===== src/rtl/cpu_stack_ctl.sv =====
// Hardware stack controller: TOS/NOS are held in registers, deeper entries spill to a
// single-port RAM. Each request pops 0-3 entries and then optionally pushes one.
module cpu_stack_ctl #(
  parameter int RAM_AW = 10
) (
  input  logic              clk,
  input  logic              rst_b,
  input  logic              req_valid_4a,
  input  logic              kill_4a,
  input  logic [1:0]        pop_cnt_4a,
  input  logic              push_4a,
  input  logic [34:0]       push_data_4a,
  output logic              ready,
  output logic [34:0]       tos,
  output logic [34:0]       nos,
  output logic              tos_valid,
  output logic              nos_valid,
  output logic [RAM_AW:0]   count,
  output logic              err_under,
  output logic              err_over,
  output logic [RAM_AW-1:0] ram_addr,
  output logic              ram_re,
  output logic              ram_we,
  output logic [34:0]       ram_wdata,
  input  logic [34:0]       ram_rdata
);

  localparam int CW = RAM_AW + 1;
  localparam logic [CW:0] CAP = (CW+1)'((1 << RAM_AW) + 2);

  typedef enum logic [1:0] {IDLE, POP, FILL, PUSH} state_t;

  state_t          state_q, state_d;
  logic [CW-1:0]   count_q, count_d;
  logic [34:0]     tos_q, tos_d;
  logic [34:0]     nos_q, nos_d;
  logic [34:0]     data_q, data_d;
  logic [1:0]      pops_q, pops_d;
  logic            push_q, push_d;
  logic            err_under_q, err_under_d;
  logic            err_over_q, err_over_d;

  logic [1:0]      pops_dec;
  logic [CW:0]     depth_after;

  // Where the sequence goes once the current pop has fully retired.
  function automatic state_t after_pop(input logic [1:0] rem, input logic psh);
    if (rem != 2'd0)  return POP;
    else if (psh)     return PUSH;
    else              return IDLE;
  endfunction

  assign pops_dec    = pops_q - 2'd1;
  assign depth_after = {1'b0, count_q} - (CW+1)'(pop_cnt_4a) + (CW+1)'(push_4a);

  always_ff @(posedge clk or negedge rst_b) begin
    if (!rst_b) begin
      state_q     <= IDLE;
      count_q     <= '0;
      tos_q       <= '0;
      nos_q       <= '0;
      data_q      <= '0;
      pops_q      <= '0;
      push_q      <= 1'b0;
      err_under_q <= 1'b0;
      err_over_q  <= 1'b0;
    end else begin
      state_q     <= state_d;
      count_q     <= count_d;
      tos_q       <= tos_d;
      nos_q       <= nos_d;
      data_q      <= data_d;
      pops_q      <= pops_d;
      push_q      <= push_d;
      err_under_q <= err_under_d;
      err_over_q  <= err_over_d;
    end
  end

  always_comb begin
    state_d     = state_q;
    count_d     = count_q;
    tos_d       = tos_q;
    nos_d       = nos_q;
    data_d      = data_q;
    pops_d      = pops_q;
    push_d      = push_q;
    err_under_d = err_under_q;
    err_over_d  = err_over_q;
    ram_re      = 1'b0;
    ram_we      = 1'b0;
    ram_addr    = '0;
    ram_wdata   = '0;

    case (state_q)
      IDLE: begin
        if (req_valid_4a && !kill_4a) begin
          // Error checks run first so an illegal request never disturbs the stack.
          if (CW'(pop_cnt_4a) > count_q) begin
            err_under_d = 1'b1;
          end else if (depth_after > CAP) begin
            err_over_d = 1'b1;
          end else begin
            pops_d  = pop_cnt_4a;
            push_d  = push_4a;
            data_d  = push_data_4a;
            state_d = after_pop(pop_cnt_4a, push_4a);
          end
        end
      end
      POP: begin
        tos_d   = nos_q;
        count_d = count_q - CW'(1);
        if (count_q >= CW'(3)) begin
          ram_re   = 1'b1;
          ram_addr = RAM_AW'(count_q - CW'(3));
          state_d  = FILL;
        end else begin
          pops_d  = pops_dec;
          state_d = after_pop(pops_dec, push_q);
        end
      end
      FILL: begin
        nos_d   = ram_rdata;
        pops_d  = pops_dec;
        state_d = after_pop(pops_dec, push_q);
      end
      PUSH: begin
        if (count_q >= CW'(2)) begin
          ram_we    = 1'b1;
          ram_addr  = RAM_AW'(count_q - CW'(2));
          ram_wdata = nos_q;
        end
        nos_d   = tos_q;
        tos_d   = data_q;
        count_d = count_q + CW'(1);
        state_d = IDLE;
      end
      default: state_d = IDLE;
    endcase
  end

  assign ready     = (state_q == IDLE);
  assign tos       = tos_q;
  assign nos       = nos_q;
  assign count     = count_q;
  assign tos_valid = (count_q >= CW'(1));
  assign nos_valid = (count_q >= CW'(2));
  assign err_under = err_under_q;
  assign err_over  = err_over_q;

endmodule


===== config.mk =====
export PLATFORM = ihp-sg13g2
export DESIGN_NAME = cpu_stack_ctl
export DESIGN_NICKNAME = d
export VERILOG_FILES = /design/src/rtl/cpu_stack_ctl.sv
export SDC_FILE = /design/constraint.sdc
export NUM_CORES = 1
export LEC_CHECK = 0
export ABC_AREA = 0
export BUFFER_PORTS_ARGS = -buffer_cell sg13g2_buf_4
export CAP_MARGIN = 15
export CORE_ASPECT_RATIO = 1.4
export CORE_UTILIZATION = 52
export CTS_BUF_LIST = sg13g2_buf_4 sg13g2_buf_8
export DETAILED_ROUTE_END_ITERATION = 10
export GPL_ROUTABILITY_DRIVEN = 0
export HOLD_SLACK_MARGIN = 0.05
export PLACE_DENSITY = 0.77
export SKIP_LAST_GASP = 1
export SLEW_MARGIN = 20
export SYNTH_ARGS = -nofsm -noshare
export SYNTH_HDL_FRONTEND = slang
export SYNTH_SLANG_ARGS = --single-unit

===== constraint.sdc =====
create_clock -name clk -period 2.85 [get_ports clk]
set_clock_uncertainty 0.1 [all_clocks]
set_input_delay 0.7125 -clock clk [delete_from_list [all_inputs] [get_ports clk]]
set_output_delay 0.7125 -clock clk [all_outputs]
set_load 0.005 [all_outputs]

==> results of run 1 <==
-- flip-flops by register name, indices dropped and copies added, names as in the netlist --
register   flops
data_q        35
nos           35
tos           35
count         11
pops_q         2
state_q        2
err_over       1
err_under      1
push_q         1
-- cells in the mapped netlist (all sizes together) --
cell type and n:
dfrbpq 123, a21oi 94, mux2 73, nor2 68, buf 59, a21o 44
nor2b 44, and2 41, o21ai 32, nand2 21, nor3 17, inv 16
or2 14, nand2b 12, a221oi 10, and3 10, xnor2 10, a22oi 9
nor4 9, nand3 4, nand4 4, or3 4, xor2 4, and4 2
nand3b 2
-- kinds of logic (layout without fill, tap and decap cells) --
family,after synthesis,in the layout,synth area share [%]
AND/OR/NAND/NOR,252,252,17.8
multiplexers,73,73,10.5
flip-flops,123,123,47.9
AO/OA/AOI/OAI,189,189,15.6
buffers and inverters,75,377,6.59
XOR/XNOR,14,14,1.61
-- layout make-up --
type / count / area [um^2] / area share, %
flip-flops and latches: 123 / 6030 / 35.9
multi-input cells: 528 / 5740 / 34.2
repair buffers: 307 / 3760 / 22.4
clock buffers: 49 / 1160 / 6.88
inverters: 16 / 88.9 / 0.529
clock inverters: 5 / 27.2 / 0.162
-- where the power goes --
group	internal, mW	switching [mW]	total [mW]
Clock	1.26	0.578	1.84
Sequential	3.43	0.437	3.86
Combinational	1.44	1.26	2.70
-- routing by layer --
| layer | GRT usage [%] | vias up | share of wire, % |
|---|---|---|---|
| Metal5 | 0 | - | 0.10 |
| Metal4 | 0.376 | 8 | 5.3 |
| Metal3 | 16.3 | 248 | 41 |
| Metal2 | 30.9 | 3007 | 53 |
| Metal1 | - | 3217 | - |
-- what timing repair did --
item	in CTS	in global routing
resized for setup	1	5
hold buffers	0	0
endpoints found under the setup margin	1	28
-- stage by stage --
step / power (mW) / hold slack, ns / TNS [ns]
final: 8.41 / 0.215 / 0
after detailed placement: 6.55 / 0.206 / -0.0180
after global routing: 8.81 / 0.228 / -0.00700
after floorplan: 5.26 / 0.173 / 0
after CTS: 8.41 / 0.213 / 0
after global placement: 6.44 / 0.199 / 0
-- how the worst min path moves through the flow --
stage | cells past startpoint | from | endpoint
final | 1 | data_q[4] | data_q[4]
after global placement | 2 | tos[23] | tos[23]
after global routing | 1 | err_over | err_over
after floorplan | 1 | err_over | err_over
after CTS | 1 | err_over | err_over
after detailed placement | 1 | err_over | err_over
==> reports/metrics.cfg, run 1 <==
[setup_path]
critical_path.endpoint = ram_addr[9]
cp_common_cell = o21ai_1
path_class = register to primary output
slowest_delay_ns = 0.24
number_of_cells_on_the_critical_path = 11
r2r_setup_slack_ns = 0.29
crit_path_end_kind = primary output
worst-endpoint-required_ns = 2.04
setup.worst_path.start = count[3]
r2r_cells = 12
critPathTopFamily = simple AND/OR/NAND/NOR gates
cp_num_buf_inv = 2
critical_path.max_fanout = 8
timing.critical_path.arrival_ns = 1.89
crit_chain = or3_2 -> nor2_2 -> nand2_2 -> or2_1 -> and3_2 -> buf_2 -> nand2b_1 -> o21ai_1 -> o21ai_1 -> o21ai_1 -> buf_4
worstReg2RegStart = count[1]
worstSetupStartpointType = register
slowest_stage = dfrbpq_1
worstReg2RegEnd = data_q[13]

[placed_design]
place_worst_setup_slack_ns = -0.0100
post_detailed_placement_half_perimeter_wirelength_mm = 25.0
numPortBuffers = 209
post-place-cells = 974
post_dp_cell_area_um2 = 15600

[global_routing]
grt_max_degree = 17
wire_length_of_the_first_global_routing_pass_mm = 47.4
vias_in_the_first_global_route = 6565
grt_antenna_before_repair = 0
gr-usage-all-layers_pct = 11.4
globalRoute.totalOverflow = 0

[pwr]
power_density_nw_per_um2 = 500
static_leakage_nw = 586
worst_voltage_drop_across_the_vdd_grid_uv = 9260

[synthesis]
post_synthesis_instance_total = 726
synthesis.area_per_instance_um2 = 17.3
postSynthRegisterBits = 123
synth.yosys.seq_area_share_pct = 47.9
synth_area_leader_cell = dfrbpq_1
synth_top_cell_area_share_pct = 47.9
netlist_top_cells_area = dfrbpq_1 48%, mux2_1 11%, a21oi_1 6.6%
synth_cell_types = 35
post_synth_instance_area_um2 = 12600
mappedNetlistNets = 803
synth-warning-count = 1

[route]
drc_marker_count_from_the_first_detailed_route_iteration = 492
totalWireLength_mm = 31.1
detail_route.drc_violations = 0
antenna_left = 0
via_per_inst = 6.30
detail_route.first_pass.iterations = 5
detailroute.via_count = 6480
detailroute.wirelength.metal4_mm = 1.64
wl_metal3_mm = 12.9
route.detailed.wl_per_inst_um = 30.2
metal2Wirelength_mm = 16.5

[cts]
cts_buffers = 49
number_of_h_tree_levels = 5
clock_latency_ns = 0.30
cts.repair_timing.setup_buffer_count = 0
clkSlewWorstSetupHoldPaths_ns = 0.02
clkSinkCount = 123
clock_tree_from_tritoncts = built
cts-root-to-sink-buffers = 3
clock-root-buffer = buf_8

[sta]
max_slew_margin_vs_limit_pct = 81.0
grt_setup_unrepaired = true
fin_ws_ns = 0.152
timing_worst_slew_pin_value_ns = 0.476
final_hold_viol_count = 0
timing.final.setup_violations = 0
time_the_final_worst_path_needs_with_i_o_delays_and_setup_ns = 2.70
report.final.slew_viol_count = 0
final.period_utilization_pct = 94.7
pins_over_their_fanout_limit = 1
fmax_mhz = 371

[min_path]
timing.hold.worst.class = register to register

[die]
placement_rows = 48
initial_core_util_pct = 52.9
floorplan.die.width_um = 166
tapcell.inserted = 0
die_h_um = 219
design.portCount = 210
core_um2 = 23800
die_area_um2 = 36500

[finish]
commonest_cells_after_routing_fill_and_taps_aside = 210 x buf_4, 123 x dfrbpq_1, 91 x a21oi_1
layout.core_utilization_pct = 70.7
layout_overhead_on_the_synthesized_area_pct = 33.5
fill_cell_count = 1070
antennaDiodeCount = 0
fin_nets = 1102
layout.cells.non_filler = 1028
layout-drive-gt1-share_pct = 26.9
design_area_um2 = 16800
mostFrequentLayoutCell = buf_4

[status]
status = finished with violations
failed_checks = fanout limit

[run]
maxCapViolations = 0

(Power assumes the default switching activity.)
==> run 2: changes to the inputs <==
- BUFFER_PORTS_ARGS: -buffer_cell sg13g2_buf_4 -> unset
- DONT_BUFFER_PORTS: unset -> 1
- PLACE_DENSITY: 0.77 -> 0.67
- SETUP_SLACK_MARGIN: unset -> 0.5
==> run 2 against run 1 <==
Highest routed layer unchanged. Largest power group unchanged. Critical endpoint is now ram_addr[7]. Design area fell by 16%. First-iteration DRC count did not move. Combinational power fell by 28%. Sequential share of layout area rose by 7.0 points. Die area did not move. Critical path depth fell by 2. Total power fell by 8.0%. The run still ends with fanout limit unresolved. Wire length fell by 6.6%. Sequential cell count did not move.
==> reports/metrics.cfg, run 2 (synthesis gave the netlist of run 1 again) <==
[status]
status = finished with violations  ; unchanged
failed_checks = fanout limit  ; unchanged

[finish]
mostFrequentLayoutCell = dfrbpq_1  ; was buf_4
fin_nets = 895  ; was 1102
ff_latch_area_um2 = 6030  ; about the same
fill_cell_count = 1235  ; was 1070
layout_overhead_on_the_synthesized_area_pct = 11.8  ; was 33.5%
antennaDiodeCount = 0  ; unchanged
layout-drive-gt1-share_pct = 12.2  ; was 26.9%
commonest_cells_after_routing_fill_and_taps_aside = 119 x dfrbpq_1, 87 x a21oi_1, 76 x buf_1  ; was 210 x buf_4, 123 x dfrbpq_1, 91 x a21oi_1
multiInputGateArea_um2 = 5780  ; was 5740 um^2

[route]
route.detailed.wl_per_inst_um = 35.3  ; was 30.2 um
detail_route.first_pass.iterations = 5  ; unchanged
detailroute.wirelength.metal4_mm = 1.83  ; was 1.64 mm
detail_route.drc_violations = 0  ; unchanged
drc_marker_count_from_the_first_detailed_route_iteration = 492  ; unchanged
totalWireLength_mm = 29.0  ; was 31.1 mm
detailroute.via_count = 5838  ; was 6480
via_per_inst = 7.11  ; was 6.30
highest-signal-layer = Metal5  ; unchanged
wl_metal3_mm = 11.7  ; was 12.9 mm
metal2Wirelength_mm = 15.5  ; was 16.5 mm
antenna_left = 0  ; unchanged

[setup_path]
critical_path.max_fanout = 7  ; was 8
slowest_stage = dfrbpq_2  ; was dfrbpq_1
crit_path_end_kind = primary output  ; unchanged
timing.critical_path.arrival_ns = 1.65  ; was 1.89 ns
worstSetupStartpointType = register  ; unchanged
slowest_delay_ns = 0.22  ; was 0.24 ns
r2r_setup_slack_ns = 0.63  ; was 0.29 ns
worstReg2RegStart = count[0]  ; was count[1]
r2r_cells = 13  ; was 12
crit_chain = or3_2 -> nor2_2 -> nand2_2 -> or2_2 -> and3_2 -> buf_8 -> a22oi_1 -> buf_1 -> o21ai_1  ; was or3_2 -> nor2_2 -> nand2_2 -> or2_1 -> and3_2 -> buf_2 -> nand2b_1 -> o21ai_1 -> o21ai_1 -> o21ai_1 -> buf_4
worstReg2RegEnd = data_q[33]  ; was data_q[13]
path_class = register to primary output  ; unchanged
worst-endpoint-required_ns = 2.04  ; about the same

[sta]
fin_worst_hold_slack_ns = 0.208  ; was 0.215 ns
timing.setup.tns_ns = 0  ; unchanged
max_slew_margin_vs_limit_pct = 87.1  ; was 81.0%
grt_setup_unrepaired = true  ; unchanged
timing_worst_slew_pin_value_ns = 0.323  ; was 0.476 ns
time_the_final_worst_path_needs_with_i_o_delays_and_setup_ns = 2.47  ; was 2.70 ns
pins_over_their_fanout_limit = 1  ; unchanged
timing.final.setup_violations = 0  ; unchanged
final.period_utilization_pct = 86.5  ; was 94.7%
final_hold_viol_count = 0  ; unchanged
fmax_mhz = 405  ; was 371 MHz
report.final.slew_viol_count = 0  ; unchanged

[cts]
cts-root-to-sink-buffers = 3  ; unchanged
clkSlewWorstSetupHoldPaths_ns = 0.02  ; about the same
clock-root-buffer = buf_8  ; unchanged
number_of_h_tree_levels = 5  ; unchanged
cts_buffers = 49  ; unchanged
clock_tree_from_tritoncts = built  ; unchanged
clock_latency_ns = 0.30  ; about the same
clkSinkCount = 123  ; unchanged

[die]
placement_rows = 48  ; unchanged
floorplan.die.width_um = 166  ; unchanged
design.portCount = 210  ; unchanged
core_um2 = 23800  ; unchanged
tapcell.inserted = 0  ; unchanged
die_area_um2 = 36500  ; unchanged
die_h_um = 219  ; unchanged
initial_core_util_pct = 52.9  ; unchanged

[min_path]
hold_path_end = err_under  ; was data_q[4]
min_path_cells = 1  ; unchanged
worst_min_delay_path_startpoint = err_under  ; was data_q[4]
timing.hold.worst.class = register to register  ; unchanged

[placed_design]
numPortBuffers = 0  ; was 209
post_detailed_placement_half_perimeter_wirelength_mm = 21.8  ; was 25.0 mm

[global_routing]
grt_max_degree = 124  ; was 17
globalRoute.totalOverflow = 0  ; unchanged
vias_in_the_first_global_route = 5689  ; was 6565
grt_antenna_before_repair = 0  ; unchanged
gr-usage-all-layers_pct = 10.6  ; was 11.4%
wire_length_of_the_first_global_routing_pass_mm = 43.5  ; was 47.4 mm

[pwr]
static_leakage_nw = 702  ; was 586 nW
power_density_nw_per_um2 = 550  ; was 500 nW/um^2
worst_voltage_drop_across_the_vdd_grid_uv = 5730  ; was 9260 uV

[run]
maxCapViolations = 0  ; unchanged

==> run 2: changes by cell type in the layout (fill, tap and decap cells not counted), sizes merged <==
cell,change
buf,-207
==> run 2: stage by stage <==
| stage | cell area, um^2 | utilization (%) | setup WS (ns) | std cells | total power, mW |
|---|---|---|---|---|---|
| 5_1_grt | 14100 | 59.1 | 0.304 | 821 | 8.12 |
| 6_report | 14100 | 59.1 | 0.384 | 821 | 7.74 |
| 3_3_place_gp | 12400 | 52.3 | 0.274 | 744 | 5.70 |
| 4_1_cts | 14000 | 58.7 | 0.396 | 815 | 7.71 |
| 2_1_floorplan | 12600 | - | 0.514 | 726 | 5.26 |
| 3_5_place_dp | 12400 | 52.3 | 0.172 | 744 | 5.77 |
==> run 2: layout make-up <==
class | count | share of cell area (%)
multi-input combinational | 528 | 41.1
clock inverter | 5 | 0.194
timing repair buffer | 100 | 6.94
inverter | 16 | 0.658
clock buffer | 49 | 8.22
sequential | 123 | 42.9
==> run 2: worst max-delay path: cells and delay by family (launching register included) <==
family | cells | cell delay [ns]
compound gates | 2 | 0.25
buf+inv | 2 | 0.22
simple gates | 5 | 0.67
flops | 1 | 0.22
==> run 2: worst max-delay path by stage <==
stage	from	endpoint	cells past startpoint
after floorplan	pop_cnt_4a[1]	data_q[10]	12
after global placement	push_4a	data_q[21]	12
after detailed placement	push_4a	data_q[27]	12
after CTS	count[3]	ram_addr[5]	9
after global routing	count[3]	ram_addr[7]	9
final	count[3]	ram_addr[7]	9
==> run 2: repair_timing <==
| item | CTS | global route |
|---|---|---|
| pin swaps | 11 | 11 |
| gates resized for setup | 38 | 16 |
| hold buffers | 0 | 0 |
| endpoints found under the setup margin | 68 | 86 |
| setup buffers | 17 | 6 |
==> run 2: routing by layer <==
layer	vias to the layer above	global-route usage (%)
Metal5	-	0
Metal1	2814	-
Metal3	270	14.7
Metal4	7	0.627
Metal2	2747	28.9
==> run 2: where the power goes <==
part           total, mW  internal, mW  switching (mW)
registers           3.93          3.43           0.493
clock network       1.86          1.26           0.600
logic               1.95         0.905            1.04
==> run 3: changes to the inputs <==
- SETUP_SLACK_MARGIN: 0.5 -> unset
==> run 3 against run 2 <==
The run still ends with fanout limit unresolved. Critical path depth is 1 lower. Hold slack improved by 0.0033 ns. Fmax fell by 9.5%. Largest cell class unchanged. Non-clock buffer count is 19 lower. Largest power group unchanged. Die area unchanged. Critical endpoint is now ram_addr[9].
==> reports/metrics.cfg, run 3 (synthesis gave the netlist of run 1 again) <==
[status]
status = finished with violations  ; unchanged
failed_checks = fanout limit  ; unchanged

[cts]
clkSinkCount = 123  ; unchanged
cts-root-to-sink-buffers = 3  ; unchanged
clock-root-buffer = buf_8  ; unchanged
clock_latency_ns = 0.29  ; was 0.30 ns
number_of_h_tree_levels = 5  ; unchanged
clkSlewWorstSetupHoldPaths_ns = 0.02  ; about the same
cts_buffers = 49  ; unchanged
clock_tree_from_tritoncts = built  ; unchanged

[finish]
fill_cell_count = 1270  ; was 1235
layout-drive-gt1-share_pct = 8.23  ; was 12.2%
commonest_cells_after_routing_fill_and_taps_aside = 123 x dfrbpq_1, 91 x a21oi_1, 77 x buf_1  ; was 119 x dfrbpq_1, 87 x a21oi_1, 76 x buf_1
layout_overhead_on_the_synthesized_area_pct = 8.49  ; was 11.8%
fin_nets = 876  ; was 895
mostFrequentLayoutCell = dfrbpq_1  ; unchanged
antennaDiodeCount = 0  ; unchanged

[global_routing]
vias_in_the_first_global_route = 5572  ; was 5689
globalRoute.totalOverflow = 0  ; unchanged
wire_length_of_the_first_global_routing_pass_mm = 42.7  ; was 43.5 mm
grt_max_degree = 124  ; unchanged
grt_antenna_before_repair = 0  ; unchanged
gr-usage-all-layers_pct = 10.4  ; was 10.6%

[route]
totalWireLength_mm = 28.4  ; was 29.0 mm
drc_marker_count_from_the_first_detailed_route_iteration = 492  ; unchanged
detailroute.wirelength.metal4_mm = 1.61  ; was 1.83 mm
via_per_inst = 7.06  ; was 7.11
wl_metal3_mm = 11.5  ; was 11.7 mm
detail_route.drc_violations = 0  ; unchanged
antenna_left = 0  ; unchanged
route.detailed.wl_per_inst_um = 35.4  ; was 35.3 um
detailroute.via_count = 5664  ; was 5838
metal2Wirelength_mm = 15.2  ; was 15.5 mm
detail_route.first_pass.iterations = 5  ; unchanged

[setup_path]
worstReg2RegStart = count[1]  ; was count[0]
worstSetupStartpointType = register  ; unchanged
r2r_cells = 12  ; was 13
path_class = register to primary output  ; unchanged
worstReg2RegEnd = data_q[29]  ; was data_q[33]
timing.critical_path.arrival_ns = 1.91  ; was 1.65 ns
crit_path_end_kind = primary output  ; unchanged
r2r_setup_slack_ns = 0.38  ; was 0.63 ns
worst-endpoint-required_ns = 2.04  ; about the same
critical_path.max_fanout = 8  ; was 7

[sta]
report.final.slew_viol_count = 0  ; unchanged
final_hold_viol_count = 0  ; unchanged
time_the_final_worst_path_needs_with_i_o_delays_and_setup_ns = 2.72  ; was 2.47 ns
timing.setup.tns_ns = 0  ; unchanged
timing.final.setup_violations = 0  ; unchanged
fin_worst_hold_slack_ns = 0.211  ; was 0.208 ns
grt_setup_unrepaired = false  ; was true
timing_worst_slew_pin_value_ns = 0.319  ; was 0.323 ns
final.period_utilization_pct = 95.6  ; was 86.5%
pins_over_their_fanout_limit = 1  ; unchanged
fmax_mhz = 367  ; was 405 MHz
max_slew_margin_vs_limit_pct = 87.3  ; was 87.1%

[die]
floorplan.die.width_um = 166  ; unchanged
initial_core_util_pct = 52.9  ; unchanged
design.portCount = 210  ; unchanged
die_h_um = 219  ; unchanged
tapcell.inserted = 0  ; unchanged
die_area_um2 = 36500  ; unchanged
core_um2 = 23800  ; unchanged
placement_rows = 48  ; unchanged

[min_path]
min_path_cells = 1  ; unchanged
hold_path_end = err_under  ; unchanged
timing.hold.worst.class = register to register  ; unchanged
worst_min_delay_path_startpoint = err_under  ; unchanged

[pwr]
static_leakage_nw = 715  ; was 702 nW
power_density_nw_per_um2 = 560  ; was 550 nW/um^2
worst_voltage_drop_across_the_vdd_grid_uv = 5660  ; was 5730 uV
finalPower_mw = 7.65  ; was 7.74 mW

[placed_design]
numPortBuffers = 0  ; unchanged
post_detailed_placement_half_perimeter_wirelength_mm = 21.8  ; unchanged

[run]
maxCapViolations = 0  ; unchanged

## run 3: metal layers
layer	part of all wire, %	track usage (%)
Metal2	54	28.5
Metal3	41	14.6
Metal4	5.7	0.389
Metal5	0	0
## run 3: timing repair
item,CTS,global route
resized for setup,2,3
setup endpoints to repair,2,13
setup buffers,0,4
hold buffers,0,0
## run 3: critical path, stage by stage, from the launching register on
cell      delay [ns]
dfrbpq_1        0.24
nor2_1          0.20
nand4_1         0.27
nor3_2          0.22
nor2b_2         0.16
buf_1           0.16
a22oi_1         0.18
o21ai_1         0.10
buf_2           0.09
## run 3: how the worst max path moves through the flow
stage | startpoint | endpoint | slack, ns | cells after the start
after floorplan | pop_cnt_4a[1] | data_q[10] | 0.51 | 12
after global placement | push_4a | data_q[21] | 0.27 | 12
after detailed placement | push_4a | data_q[27] | 0.17 | 12
after CTS | count[3] | ram_addr[9] | 0.02 | 8
after global routing | count[3] | ram_addr[4] | 0.02 | 10
final | count[3] | ram_addr[9] | 0.13 | 8
## run 3: cell type report
type                            count  area, um^2  share of cell area [%]
Timing Repair Buffer               81         610                    4.47
Sequential cell                   123        6030                    44.1
Clock inverter                      5        27.2                   0.199
Inverter                           16        88.9                   0.651
Clock buffer                       49        1160                    8.47
Multi-Input combinational cell    528        5750                    42.1
## run 3: through the flow
stage | cell area (um^2) | instances | setup slack (ns) | util [%]
4_1_cts | 13600 | 798 | 0.0209 | 57.2
5_1_grt | 13700 | 802 | 0.0205 | 57.4
3_5_place_dp | 12400 | 744 | 0.172 | 52.3
2_1_floorplan | 12600 | 726 | 0.514 | -
6_report | 13700 | 802 | 0.126 | 57.4
3_3_place_gp | 12400 | 744 | 0.274 | 52.3
## run 3: power breakdown
part	total [mW]	switching, mW	internal (mW)
registers	3.92	0.487	3.43
clock network	1.86	0.603	1.26
logic	1.87	1.02	0.844
